File: src/rtl/ctrl_sequencer_pkg.sv
// Shared definitions for the hard-wired control sequencer: state encoding,
// instruction-register field positions, opcode constants and ALU op indices.
package ctrl_sequencer_pkg;

   // Sequencer states: fetch T0-T2, execute T3-T5, plus idle and halt.
   typedef enum logic [2:0] {
      ST_IDLE = 3'd0,
      ST_T0   = 3'd1,
      ST_T1   = 3'd2,
      ST_T2   = 3'd3,
      ST_T3   = 3'd4,
      ST_T4   = 3'd5,
      ST_T5   = 3'd6,
      ST_HALT = 3'd7
   } state_e;

   // Instruction register field positions.
   localparam int unsigned OPC_MSB = 31;
   localparam int unsigned OPC_LSB = 27;
   localparam int unsigned RA_MSB  = 26;
   localparam int unsigned RA_LSB  = 23;
   localparam int unsigned RB_MSB  = 22;
   localparam int unsigned RB_LSB  = 19;
   localparam int unsigned RC_MSB  = 18;
   localparam int unsigned RC_LSB  = 15;

   // Opcode constants; ALU opcodes occupy 0..7 and map directly to AluOp bit index.
   localparam logic [4:0] OPC_ADD  = 5'b00000;
   localparam logic [4:0] OPC_SUB  = 5'b00001;
   localparam logic [4:0] OPC_AND  = 5'b00010;
   localparam logic [4:0] OPC_ROR  = 5'b00011;
   localparam logic [4:0] OPC_ROL  = 5'b00100;
   localparam logic [4:0] OPC_SHR  = 5'b00101;
   localparam logic [4:0] OPC_SHL  = 5'b00110;
   localparam logic [4:0] OPC_OR   = 5'b00111;
   localparam logic [4:0] OPC_HALT = 5'b11111;

   // AluOp one-hot bit indices.
   localparam int unsigned ALU_ADD = 0;
   localparam int unsigned ALU_SUB = 1;
   localparam int unsigned ALU_AND = 2;
   localparam int unsigned ALU_ROR = 3;
   localparam int unsigned ALU_ROL = 4;
   localparam int unsigned ALU_SHR = 5;
   localparam int unsigned ALU_SHL = 6;
   localparam int unsigned ALU_OR  = 7;

   // True for the three-register ALU opcodes (ADD..OR).
   function automatic logic opc_is_alu(input logic [4:0] opc);
      return (opc <= OPC_OR);
   endfunction

endpackage

File: src/rtl/ctrl_sequencer_reg_field_decoder.sv
// Converts a 4-bit register field into a one-hot general-register strobe.
// Fields that address a register beyond NREG produce no strobe.
module reg_field_decoder #(
   parameter int unsigned NREG = 16
) (
   input  logic [3:0]      field_i,
   input  logic            en_i,
   output logic [NREG-1:0] onehot_o
);

   // One-hot decode of the field, gated by enable and range.
   always_comb begin
      onehot_o = '0;
      if (en_i && (32'(field_i) < NREG)) begin
         onehot_o[field_i] = 1'b1;
      end else begin
         onehot_o = '0;
      end
   end

endmodule

File: src/rtl/ctrl_sequencer.sv
// Hard-wired control sequencer: fetch (T0-T2) and execute (T3-T5) for
// three-register ALU instructions, with memory wait states, halt and
// illegal-opcode handling. Strobes are decoded from the registered state.
module ctrl_sequencer
   import ctrl_sequencer_pkg::*;
#(
   parameter int unsigned NREG        = 16,
   parameter int unsigned MEM_TIMEOUT = 15
) (
   input  logic            clock_i,
   input  logic            clear_i,
   input  logic            run_i,
   input  logic [31:0]     ir_i,
   input  logic            mem_rdy_i,
   output logic            pc_out_o,
   output logic            zlow_out_o,
   output logic            mdr_out_o,
   output logic            mar_in_o,
   output logic            pc_in_o,
   output logic            mdr_in_o,
   output logic            ir_in_o,
   output logic            y_in_o,
   output logic            z_in_o,
   output logic            inc_pc_o,
   output logic            read_o,
   output logic [NREG-1:0] rout_o,
   output logic [NREG-1:0] rin_o,
   output logic [7:0]      alu_op_o,
   output logic            halted_o,
   output logic            illegal_o,
   output logic            bus_err_o
);

   localparam logic [7:0] WAIT_LAST = 8'(MEM_TIMEOUT - 1);

   state_e     state_q, state_d;
   logic [7:0] wait_cnt_q, wait_cnt_d;
   logic       illegal_q, illegal_d;
   logic       bus_err_q, bus_err_d;

   logic [4:0] opcode_s;
   logic [3:0] ra_s, rb_s, rc_s, rout_sel_s;
   logic       fields_ok_s, opc_legal_s, rout_en_s, rin_en_s;
   logic       unused_ir_s;

   assign opcode_s    = ir_i[OPC_MSB:OPC_LSB];
   assign ra_s        = ir_i[RA_MSB:RA_LSB];
   assign rb_s        = ir_i[RB_MSB:RB_LSB];
   assign rc_s        = ir_i[RC_MSB:RC_LSB];
   assign unused_ir_s = ^ir_i[14:0];

   // An ALU instruction is only legal if every register field names a real register.
   assign fields_ok_s = (32'(ra_s) < NREG) && (32'(rb_s) < NREG) && (32'(rc_s) < NREG);
   assign opc_legal_s = opc_is_alu(opcode_s) && fields_ok_s;

   // State, wait counter and event-pulse registers.
   always_ff @(posedge clock_i or negedge clear_i) begin
      if (!clear_i) begin
         state_q    <= ST_IDLE;
         wait_cnt_q <= 8'd0;
         illegal_q  <= 1'b0;
         bus_err_q  <= 1'b0;
      end else begin
         state_q    <= state_d;
         wait_cnt_q <= wait_cnt_d;
         illegal_q  <= illegal_d;
         bus_err_q  <= bus_err_d;
      end
   end

   // Next-state logic; the wait counter only advances while stalled in T1.
   always_comb begin
      state_d    = state_q;
      wait_cnt_d = 8'd0;
      illegal_d  = 1'b0;
      bus_err_d  = 1'b0;
      case (state_q)
         ST_IDLE: begin
            if (run_i) state_d = ST_T0;
            else       state_d = ST_IDLE;
         end
         ST_T0: state_d = ST_T1;
         ST_T1: begin
            if (mem_rdy_i) begin
               state_d = ST_T2;
            end else if (wait_cnt_q >= WAIT_LAST) begin
               state_d   = ST_IDLE;
               bus_err_d = 1'b1;
            end else begin
               wait_cnt_d = wait_cnt_q + 8'd1;
            end
         end
         ST_T2: state_d = ST_T3;
         ST_T3: begin
            if (opc_legal_s) begin
               state_d = ST_T4;
            end else if (opcode_s == OPC_HALT) begin
               state_d = ST_HALT;
            end else begin
               illegal_d = 1'b1;
               state_d   = run_i ? ST_T0 : ST_IDLE;
            end
         end
         ST_T4: state_d = ST_T5;
         ST_T5: begin
            if (run_i) state_d = ST_T0;
            else       state_d = ST_IDLE;
         end
         ST_HALT: state_d = ST_HALT;
         default: state_d = ST_IDLE;
      endcase
   end

   // Strobe decode from the registered state (Moore).
   always_comb begin
      pc_out_o   = 1'b0;
      zlow_out_o = 1'b0;
      mdr_out_o  = 1'b0;
      mar_in_o   = 1'b0;
      pc_in_o    = 1'b0;
      mdr_in_o   = 1'b0;
      ir_in_o    = 1'b0;
      y_in_o     = 1'b0;
      z_in_o     = 1'b0;
      inc_pc_o   = 1'b0;
      read_o     = 1'b0;
      alu_op_o   = 8'd0;
      case (state_q)
         ST_T0: begin
            pc_out_o = 1'b1;
            mar_in_o = 1'b1;
            inc_pc_o = 1'b1;
            z_in_o   = 1'b1;
         end
         ST_T1: begin
            zlow_out_o = 1'b1;
            pc_in_o    = 1'b1;
            read_o     = 1'b1;
            mdr_in_o   = 1'b1;
         end
         ST_T2: begin
            mdr_out_o = 1'b1;
            ir_in_o   = 1'b1;
         end
         ST_T3: y_in_o = 1'b1;
         ST_T4: begin
            z_in_o   = 1'b1;
            alu_op_o = 8'd1 << opcode_s[2:0];
         end
         ST_T5: zlow_out_o = 1'b1;
         default: alu_op_o = 8'd0;
      endcase
   end

   // rb drives the bus in T3, rc in T4; ra is written in T5.
   assign rout_sel_s = (state_q == ST_T4) ? rc_s : rb_s;
   assign rout_en_s  = (state_q == ST_T3) || (state_q == ST_T4);
   assign rin_en_s   = (state_q == ST_T5);

   reg_field_decoder #(.NREG(NREG)) u_rout_dec (
      .field_i  (rout_sel_s),
      .en_i     (rout_en_s),
      .onehot_o (rout_o)
   );

   reg_field_decoder #(.NREG(NREG)) u_rin_dec (
      .field_i  (ra_s),
      .en_i     (rin_en_s),
      .onehot_o (rin_o)
   );

   assign halted_o  = (state_q == ST_HALT);
   assign illegal_o = illegal_q;
   assign bus_err_o = bus_err_q;

endmodule

File: config.mk
export PLATFORM = asap7
export DESIGN_NAME = ctrl_sequencer
export DESIGN_NICKNAME = d
export VERILOG_FILES = /design/src/rtl/ctrl_sequencer_pkg.sv /design/src/rtl/ctrl_sequencer_reg_field_decoder.sv /design/src/rtl/ctrl_sequencer.sv
export SDC_FILE = /design/constraint.sdc
export NUM_CORES = 1
export LEC_CHECK = 0
export ABC_AREA = 1
export ABC_CLOCK_PERIOD_IN_PS = 290
export BUFFER_PORTS_ARGS = -buffer_cell BUFx4_ASAP7_75t_R
export CORE_MARGIN = 3
export CORE_UTILIZATION = 40
export CORNER = BC
export CTS_CLUSTER_DIAMETER = 50
export CTS_CLUSTER_SIZE = 16
export DETAILED_ROUTE_END_ITERATION = 10
export HOLD_SLACK_MARGIN = 12.0
export PLACE_DENSITY_LB_ADDON = 0.12
export SETUP_SLACK_MARGIN = 10.0
export SLEW_MARGIN = 20
export SYNTH_ARGS = -nofsm -noshare
export SYNTH_HDL_FRONTEND = slang
export SYNTH_SLANG_ARGS = --single-unit
File: constraint.sdc
# times in ps, capacitances in fF
create_clock -name clock_i -period 290 [get_ports clock_i]
set_input_delay 14.5 -clock clock_i [delete_from_list [all_inputs] [get_ports clock_i]]
set_output_delay 14.5 -clock clock_i [all_outputs]
set_load 10 [all_outputs]
==> run metrics, run 1 <==
status=completed; critical path startpoint category=flop; Final Slew Violations=0; net total in the final layout=283; kind of cell adding the most delay to the critical path=simple AND/OR/NAND/NOR gates; total number of H-tree levels=1; clock root buffer=BUFx2_ASAP7_75t_R; biggest cell delay along the critical path=about 77 ps; share of the clock period used by the worst path=0.923; total clock buffers created by CTS=3; number of top-level pins=90; post-synthesis register bit count=9; cell repeated most along the worst path=NAND2x2_ASAP7_75t_R; routability-driven placement congestion ratio=0.516; count of antenna diodes in the layout=0; half-perimeter wire length of the detailed placement result=517 um; required arrival time at the worst endpoint=276 ps; async set or reset register ratio after synthesis=1.00; global-route usage over all layers=0.0421; arrival time worst endpoint=253 ps; clock-pin slew reported for the worst setup and hold paths after clock tree synthesis=13 ps; maximum operating frequency=3.74 GHz; portion of the post-synthesis area used by sequential elements=0.184; Setup Total Neg Slack=0 ps; vias=~1,600; chip width=12.8 um; number of hold violations in the final report=0; number of placement rows=24; Post-synth top flop=DFFASRHQNx1_ASAP7_75t_R; worst hold path class=primary input to flop; global-route wire length before repair=870 um; RSZ-0062 raised after global routing=no; count of cell types in the netlist=27; maximum number of pins on one net before global-route repair=12; final-layout worst hold slack=18.8 ps; count of synthesis-stage warnings from yosys=1; worst rel slew slack=0.728; count of buffers from port buffering=74; cell count after synthesis=162; non-filler instance count after layout=294; height of the die=between 10 and 15 um; clock tree from TritonCTS=done; Setup Fix Bufs, Post-CTS=0; floorplan die area=164 sq um; Placeable Area=43.7 sq um; number of global-route vias before repair=1,595; post-detailed-route wirelength per cell=approximately 1.9 um; number of DRC violations after detailed routing=0; fraction of layout cells with a size suffix above 1=0.480; Max-Cap Viols=0; minimum clock period after layout=268 ps; number of endpoints failing setup at the final stage=0; antenna violation net count after detailed routing=0; post-synthesis average cell area=0.115 sq um; vias per cell=5.35; DR pass1 iterations=3; clock insertion delay at the later pin of the skew report=29 ps; Placed Instances=approximately 290; cell-by-cell listing of the critical path=NAND2x2 > NOR2x2 > NAND2x1 > NAND2x2 > NAND2x2 > NOR2x1 > BUFx4; cell with the biggest individual delay on the critical path=DFFASRHQNx1_ASAP7_75t_R; CP endpoint kind=output port; Sinks on Clock Net=9; Layout area overhead=47.8%; Least-Margin Pin Slew=between 80 and 90 ps; Worst VDD drop=4080 uV; WP buf/inv=1; initial core utilization=0.424; Max Root-Sink Buffers=2; cell area after technology mapping=~19 sq um; worst-path fanout max=10; Crit Path Category=flop to output port; Starting DRT DRC Count=49; total power density per cell area=17,100 nW/um^2; final clock skew=2.16 ps; overflow left after global routing=0; wire length reported by the detailed router=562 um; Leakage Power=16.9 nW
-- registers in the layout, summed over array words and instances, names as in the netlist --
register / flops
bus_err_o: 1
illegal_o: 1
state_q: 3
wait_cnt_q: 4
-- layout by cell type (no fill, tap or decap), types with 2 or more instances in the layout --
master	instances
AND2x2_ASAP7_75t_R	4
AND3x1_ASAP7_75t_R	12
AO21x1_ASAP7_75t_R	5
AOI21x1_ASAP7_75t_R	3
BUFx2_ASAP7_75t_R	9
BUFx3_ASAP7_75t_R	2
BUFx4_ASAP7_75t_R	74
DFFASRHQNx1_ASAP7_75t_R	9
INVx1_ASAP7_75t_R	17
NAND2x1_ASAP7_75t_R	15
NAND2x2_ASAP7_75t_R	18
NAND3x1_ASAP7_75t_R	2
NOR2x1_ASAP7_75t_R	44
NOR2x2_ASAP7_75t_R	4
NOR3x1_ASAP7_75t_R	3
OAI21x1_ASAP7_75t_R	3
OR4x1_ASAP7_75t_R	2
OR5x1_ASAP7_75t_R	3
TIEHIx1_ASAP7_75t_R	9
-- report_power, final --
part	switching, mW	internal (mW)
registers	0.0185	0.0479
logic	0.253	0.114
clock network	0.0162	0.0182
total	0.287	0.180
-- Yosys cell counts (2+ instances only) --
library cell / n / area share
BUFx2_ASAP7_75t_R: 5 / 0.020
AOI21x1_ASAP7_75t_R: 3 / 0.019
AO21x1_ASAP7_75t_R: 5 / 0.024
OR5x1_ASAP7_75t_R: 3 / 0.019
AND2x2_ASAP7_75t_R: 4 / 0.019
BUFx12f_ASAP7_75t_R: 3 / 0.042
AND3x1_ASAP7_75t_R: 12 / 0.057
NOR2x2_ASAP7_75t_R: 4 / 0.031
OR4x1_ASAP7_75t_R: 2 / 0.011
NOR2x1_ASAP7_75t_R: 44 / 0.21
NAND2x1_ASAP7_75t_R: 15 / 0.071
NAND3x1_ASAP7_75t_R: 2 / 0.017
DFFASRHQNx1_ASAP7_75t_R: 9 / 0.18
NAND2x2_ASAP7_75t_R: 18 / 0.14
INVx1_ASAP7_75t_R: 17 / 0.040
OAI21x1_ASAP7_75t_R: 3 / 0.019
NOR3x1_ASAP7_75t_R: 3 / 0.026
-- cells by family (layout without fill, tap and decap cells) --
kind of cell	Yosys count	in the layout	share of synthesized area
AOI/OAI and AO/OA	13	13	0.0731
DFF	9	9	0.184
xor gates and xnor gates	1	1	0.00864
buffers and inverters	29	105	0.121
other	1	9	0.00236
and+or+nand+nor	109	109	0.611
-- per-stage QoR --
step / instance area [sq um] / worst slack (ps) / total power, mW / util
3_3_place_gp: 26.8 / 56.9 / 0.436 / 0.612
4_1_cts: 27.4 / 23.0 / 0.473 / 0.627
6_report: 27.4 / 22.3 / 0.468 / 0.627
2_1_floorplan: 18.9 / 91.7 / 0.398 / -
3_5_place_dp: 26.8 / 56.6 / 0.437 / 0.612
5_1_grt: 27.4 / 11.6 / 0.484 / 0.627
-- layer usage --
layer / track usage / wire [um]
M6: 0 / 0
M3: 0.0644 / 201
M7: 0 / 0
M2: 0.0721 / 170
M5: 0.0265 / 54
M4: 0.0493 / 134
-- final timing paths --
kind	from	endpoint	slack (ps)	cells after the start
worst max-delay path	state_q[1]	rout_o[2]	22	7
worst min-delay path	ir_i[30]	illegal_o	19	4
worst max register to register	state_q[1]	wait_cnt_q[3]	118	5
worst min register to register	wait_cnt_q[0]	wait_cnt_q[0]	49	1
max in group asynchronous	clear_i	bus_err_o	256	4
min in group asynchronous	clear_i	wait_cnt_q[3]	21	4
-- final cells by class --
type	count	area, sq um
Clock buffer	4	0.292
Fill cell	291	16.3
Inverter	20	0.977
Multi-Input combinational cell	123	12.9
Sequential cell	9	3.41
Tap cell	48	1.40
Tie cell	9	0.394
Timing Repair Buffer	81	8.09
-- tightest hold or removal path: stages --
cell and delay [ps]:
BUFx4_ASAP7_75t_R 16, NOR2x1_ASAP7_75t_R 6, AO21x1_ASAP7_75t_R 14, NOR2x1_ASAP7_75t_R 8
-- repair_timing --
action | 4_1_cts | 5_1_grt
gates resized for setup | 0 | 0
hold buffers | 5 | 0
hold endpoints to repair | 10 | 0
Power figures use the tool's default switching activity.
==> run 2, diff against run 1 <==
--- a/config.mk
+++ b/config.mk
@@ -8,8 +8,9 @@
 export ABC_AREA = 1
 export ABC_CLOCK_PERIOD_IN_PS = 290
 export BUFFER_PORTS_ARGS = -buffer_cell BUFx4_ASAP7_75t_R
+export CORE_ASPECT_RATIO = 1.75
 export CORE_MARGIN = 3
-export CORE_UTILIZATION = 40
+export CORE_UTILIZATION = 30
 export CORNER = BC
 export CTS_CLUSTER_DIAMETER = 50
 export CTS_CLUSTER_SIZE = 16
==> run metrics, run 2 (same netlist as run 1, synthesis figures left out) <==
total power density per cell area=16,700 nW/um^2; cell with the biggest individual delay on the critical path=DFFASRHQNx1_ASAP7_75t_R; worst hold start=mem_rdy_i; kind of cell adding the most delay to the critical path=simple AND/OR/NAND/NOR gates; Sinks on Clock Net=9; minimum clock period after layout=between 200 and 300 ps; clock-pin slew reported for the worst setup and hold paths after clock tree synthesis=12 ps; routability-driven placement congestion ratio=0.476; Crit Path Category=flop to output port; top flop regs=wait_cnt_q: 4 flops, state_q: 3 flops; arrival time worst endpoint=251 ps; maximum operating frequency=3.77 GHz; Placed Instances=311; Leakage Power=approximately 17 nW; most used cells in the layout excluding fill and tap cells=BUFx4_ASAP7_75t_R (74), NOR2x1_ASAP7_75t_R (44), NAND2x2_ASAP7_75t_R (18); end point of the most critical hold path=bus_err_o; WP buf/inv=1; antenna violation net count after detailed routing=0; worst hold path class=primary input to flop; initial core utilization=0.316; number of global-route vias before repair=roughly 1,600; half-perimeter wire length of the detailed placement result=566 um; share of the clock period used by the worst path=0.916; total number of H-tree levels=1; post-detailed-route wirelength per cell=1.89 um; DR pass1 iterations=2; most common cell after layout, fill and taps aside=BUFx4_ASAP7_75t_R; Worst VDD drop=roughly 9500 uV; cell-by-cell listing of the critical path=NAND2x2 > NOR2x2 > NAND2x1 > NAND2x2 > NAND2x2 > NOR2x1 > BUFx4; Resized cells post-CTS=0; clock insertion delay at the later pin of the skew report=28 ps; cell repeated most along the worst path=NAND2x2_ASAP7_75t_R; max FFs per register=4; number of placement rows=37; height of the die=16.4 um; Least-Margin Pin Slew=about 85 ps; non-filler instance count after layout=approximately 320; Max Root-Sink Buffers=2; Reg2Reg Capture Point=wait_cnt_q[3]; CP endpoint kind=output port; fraction of layout cells with a size suffix above 1=0.478; critical path startpoint category=flop; setup slack after placement=around 55 ps; required arrival time at the worst endpoint=276 ps; global-route wire length before repair=870 um; final clock skew=around 1.5 ps; start of the worst register-to-register path=state_q[1]; overflow left after global routing=0; chip width=roughly 12 um; clock root buffer=BUFx2_ASAP7_75t_R; maximum number of pins on one net before global-route repair=12; number of top-level pins=90; core occupancy in the finished layout=0.478; clock tree from TritonCTS=done; RSZ-0062 raised after global routing=no; biggest cell delay along the critical path=~76 ps; Layout fillers=348; worst rel slew slack=0.735; worst-path fanout max=10; number of DRC violations after detailed routing=0; Layout area overhead=51.5%; Max-Cap Viols=0; status=completed; Starting DRT DRC Count=18; Setup WS post-layout=between 20 and 25 ps; Setup Total Neg Slack=0 ps; count of buffers from port buffering=74; Final Slew Violations=0; global-route usage over all layers=0.0362; Worst R2R Path Depth=5; count of antenna diodes in the layout=0; internal reg-to-reg setup slack=approximately 120 ps; Min-Delay Path Depth=3; Setup Fix Bufs, Post-CTS=0; final-layout worst hold slack=13.0 ps; number of endpoints failing setup at the final stage=0; Placeable Area=58.8 sq um; net total in the final layout=282; wire length reported by the detailed router=about 600 um; vias=about 1,600; floorplan die area=196 sq um; number of hold violations in the final report=0; total clock buffers created by CTS=3; register name with the most flops=wait_cnt_q; vias per cell=4.95
-- run 2: where the power goes --
group | switching, mW | internal (mW) | leakage [nW]
Combinational | 0.256 | 0.114 | 15.7
Clock | 0.0160 | 0.0182 | 0.174
Sequential | 0.0161 | 0.0479 | 0.940
-- run 2: layer usage --
| layer | track usage | wire, um | vias up |
|---|---|---|---|
| M7 | 0 | 0 | - |
| M6 | 0 | 0 | 0 |
| M5 | 0.0242 | 79 | 0 |
| M4 | 0.0194 | 64 | 54 |
| M3 | 0.0845 | 313 | 90 |
| M2 | 0.0473 | 145 | 775 |
| M1 | - | - | 660 |
-- run 2: how the worst max path moves through the flow --
| stage | from | end | slack [ps] | depth (start not counted) |
|---|---|---|---|---|
| after floorplan | state_q[0] | pc_in_o | 92 | 6 |
| after global placement | state_q[1] | rout_o[6] | 56 | 7 |
| after detailed placement | state_q[1] | rout_o[11] | 55 | 7 |
| after CTS | state_q[1] | rout_o[11] | 23 | 7 |
| after global routing | state_q[1] | rout_o[0] | 15 | 7 |
| final | state_q[1] | rout_o[11] | 24 | 7 |
-- run 2: what timing repair did --
action,in CTS,in global routing
hold buffers,4,0
endpoints found under the setup margin,0,0
hold endpoints to repair,10,0
-- run 2: final cells by class --
cell class                      instances  area [sq um]  share of cell area
Tap cell                               74          2.16              0.0768
Timing Repair Buffer                   80          8.02               0.285
Sequential cell                         9          3.41               0.121
Tie cell                                9         0.394              0.0140
Inverter                               20         0.977              0.0348
Clock buffer                            4         0.292              0.0104
Multi-Input combinational cell        123          12.9               0.457
-- run 2: through the flow --
stage	cell area (sq um)	power [mW]
5_1_grt	28.1	0.485
2_1_floorplan	18.9	0.398
4_1_cts	28.1	0.475
6_report	28.1	0.468
3_3_place_gp	27.5	0.439
3_5_place_dp	27.5	0.439
-- run 2: worst reg2reg max path, stage by stage (launching register included) --
cell and delay (ps):
DFFASRHQNx1_ASAP7_75t_R 77, NOR2x2_ASAP7_75t_R 23, NAND2x2_ASAP7_75t_R 17, NOR2x1_ASAP7_75t_R 20, NAND2x2_ASAP7_75t_R 17, NOR2x1_ASAP7_75t_R 12
==> run 3, diff against run 2 <==
--- a/config.mk
+++ b/config.mk
@@ -6,7 +6,7 @@
 export NUM_CORES = 1
 export LEC_CHECK = 0
 export ABC_AREA = 1
-export ABC_CLOCK_PERIOD_IN_PS = 290
+export ABC_CLOCK_PERIOD_IN_PS = 320
 export BUFFER_PORTS_ARGS = -buffer_cell BUFx4_ASAP7_75t_R
 export CORE_ASPECT_RATIO = 1.75
 export CORE_MARGIN = 3
@@ -21,4 +21,6 @@
 export SLEW_MARGIN = 20
 export SYNTH_ARGS = -nofsm -noshare
 export SYNTH_HDL_FRONTEND = slang
+export SYNTH_HIERARCHICAL = 1
+export SYNTH_MINIMUM_KEEP_SIZE = 0
 export SYNTH_SLANG_ARGS = --single-unit
==> constraint.sdc (replaced) <==
# times in ps, capacitances in fF
create_clock -name clock_i -period 320 [get_ports clock_i]
set_input_delay 16 -clock clock_i [delete_from_list [all_inputs] [get_ports clock_i]]
set_output_delay 16 -clock clock_i [all_outputs]
set_load 10 [all_outputs]
==> run metrics, run 3 <==
net switching fraction of the power=0.612; top flop regs=wait_cnt_q: 4 flops, state_q: 3 flops; total number of H-tree levels=1; height of the die=16.1 um; WP buf/inv=2; routability-driven placement congestion ratio=0.471; critical path startpoint category=flop; DR pass1 iterations=2; kind of cell adding the most delay to the critical path=simple AND/OR/NAND/NOR gates; most used cells in the layout excluding fill and tap cells=BUFx4_ASAP7_75t_R (74), NOR2x1_ASAP7_75t_R (39), NAND2x1_ASAP7_75t_R (18); total clock buffers created by CTS=3; leading cell type by number of instances after synthesis=NOR2x1_ASAP7_75t_R; share of the synthesized area in the top cell type=0.195; Setup Fix Bufs, Post-CTS=0; antenna violation net count after detailed routing=0; Sinks on Clock Net=9; post-synthesis register bit count=9; count of buffers from port buffering=74; status=completed; routed wire length on M3=roughly 250 um; RSZ-0062 raised after global routing=no; maximum number of pins on one net before global-route repair=10; wire length reported by the detailed router=548 um; library cell occupying the most area in the post-synthesis netlist=DFFASRHQNx1_ASAP7_75t_R; vias=1,434; most common cell after layout, fill and taps aside=BUFx4_ASAP7_75t_R; final clock skew=1.49 ps; total power density per cell area=approximately 15,000 nW/um^2; half-perimeter wire length of the detailed placement result=517 um; list of most frequent post-synthesis cells=NOR2x1_ASAP7_75t_R (39), NAND2x1_ASAP7_75t_R (18), INVx1_ASAP7_75t_R (17); worst hold path class=primary input to asynchronous set/reset pin; design internal power=0.153 mW; initial core utilization=0.314; count of antenna diodes in the layout=0; Starting DRT DRC Count=34; Placeable Area=55.6 sq um; number of DRC violations after detailed routing=0; cell area after technology mapping=~17 sq um; cell with the biggest individual delay on the critical path=DFFASRHQNx1_ASAP7_75t_R; count of synthesis-stage warnings from yosys=34; register name with the most flops=wait_cnt_q; async set or reset register ratio after synthesis=1.00; Max Root-Sink Buffers=2; Post-synth top flop=DFFASRHQNx1_ASAP7_75t_R; CP endpoint kind=output port; sequential group share of total power=0.156; global-route wire length before repair=~800 um; max FFs per register=4; leading post-synthesis cells by cell area=DFFASRHQNx1_ASAP7_75t_R (20%), NOR2x1_ASAP7_75t_R (20%), NAND3x2_ASAP7_75t_R (12%); cell-by-cell listing of the critical path=INVx5 > NOR2x2 > NAND2x2 > AO21x1 > NOR2x2 > NAND2x2 > NOR2x1 > BUFx4; vias per cell=around 4.8; clock-pin slew reported for the worst setup and hold paths after clock tree synthesis=12 ps; worst rel slew slack=0.766; Worst VDD drop=9290 uV; cell count after synthesis=149; count of cell types in the netlist=26; Least-Margin Pin Slew=~75 ps; internal reg-to-reg setup slack=167 ps; Max-Cap Viols=0; non-filler instance count after layout=about 300; net total in the final layout=between 200 and 300; Placed Instances=around 300; Setup Total Neg Slack=0 ps; net switching component of the power=0.240 mW; Leakage Power=15.8 nW; worst-path fanout max=7; biggest cell delay along the critical path=63 ps; clock root buffer=BUFx2_ASAP7_75t_R; Total Power=0.393 mW; overflow left after global routing=0; portion of total power attributed to combinational logic=0.766; clock insertion delay at the later pin of the skew report=28 ps; chip width=approximately 12 um; number of hold violations in the final report=0; number of global-route vias before repair=1,447; minimum clock period after layout=276 ps; detailed-routed wire length on M4=72 um; Final Slew Violations=0; fraction of layout cells with a size suffix above 1=0.493; arrival time worst endpoint=~260 ps; power share of the clock group=0.078; maximum operating frequency=~3.6 GHz; required arrival time at the worst endpoint=304 ps; number of endpoints failing setup at the final stage=0; floorplan die area=189 sq um; number of top-level pins=90; wl on M2=145 um; setup slack after placement=73.3 ps; share of the clock period used by the worst path=0.862; Layout area overhead=54.1%; global-route usage over all layers=0.0343; post-synthesis average cell area=0.117 sq um; post-detailed-route wirelength per cell=between 1.5 and 2 um; portion of the post-synthesis area used by sequential elements=0.195; Setup WS post-layout=44.0 ps; number of placement rows=36; final-layout worst hold slack=13.6 ps; Crit Path Category=flop to output port; clock tree from TritonCTS=done
## run 3: final timing paths
check                           endpoint           from  depth (start not counted)
hold / removal             wait_cnt_q[1]        clear_i                          3
setup reg to reg              state_q[0]     state_q[2]                          5
max in group asynchronous  wait_cnt_q[0]        clear_i                          3
min in group clock_i          state_q[0]          run_i                          4
setup / recovery               rout_o[4]     state_q[1]                          8
hold reg to reg            wait_cnt_q[3]  wait_cnt_q[3]                          2
## run 3: metal layers
metal,GRT usage,share of wire
M2,0.0502,0.26
M3,0.0666,0.46
M4,0.0245,0.13
M5,0.0290,0.15
M6,0,0
M7,0,0
## run 3: layout make-up
class                      count  area, sq um
fill                         342         28.7
multi-input combinational    108         11.8
timing repair buffer          76         7.70
sequential                     9         3.41
tap                           72         2.10
inverter                      23         1.21
tie                            9        0.394
clock buffer                   4        0.292
## run 3: cells by family after synthesis
kind of cell	count (synthesis)	share of synthesized area
and+or+nand+nor	97	0.611
buffers and inverters	31	0.125
AOI/OAI and AO/OA	10	0.0567
DFF	9	0.195
xor gates and xnor gates	1	0.00917
other	1	0.00250
## run 3: what timing repair did
item	in CTS	in global routing
gates resized for setup	0	0
endpoints found under the hold margin	9	0
hold buffers	2	0
## run 3: power by group through the flow
stage	Combinational, mW	Clock (mW)	Sequential (mW)
global route	0.313	0.0330	0.0627
floorplan	0.264	0	0.0578
finish	0.301	0.0306	0.0615
detailed placement	0.305	0	0.0626
CTS	0.306	0.0314	0.0618
global placement	0.304	0	0.0624
## run 3: worst register-to-register path, stage delays in order, from the launching register on
cell and delay [ps]:
DFFASRHQNx1_ASAP7_75t_R 57, INVx2_ASAP7_75t_R 26, NAND2x1_ASAP7_75t_R 22, NOR2x2_ASAP7_75t_R 15, NAND2x1_ASAP7_75t_R 9, NAND2x1_ASAP7_75t_R 10
## run 3: metrics by stage
stage / utilization / cell area [sq um]
3_5_place_dp: 0.476 / 26.5
5_1_grt: 0.484 / 26.9
2_1_floorplan: - / 17.8
3_3_place_gp: 0.476 / 26.5
6_report: 0.484 / 26.9
4_1_cts: 0.484 / 26.9
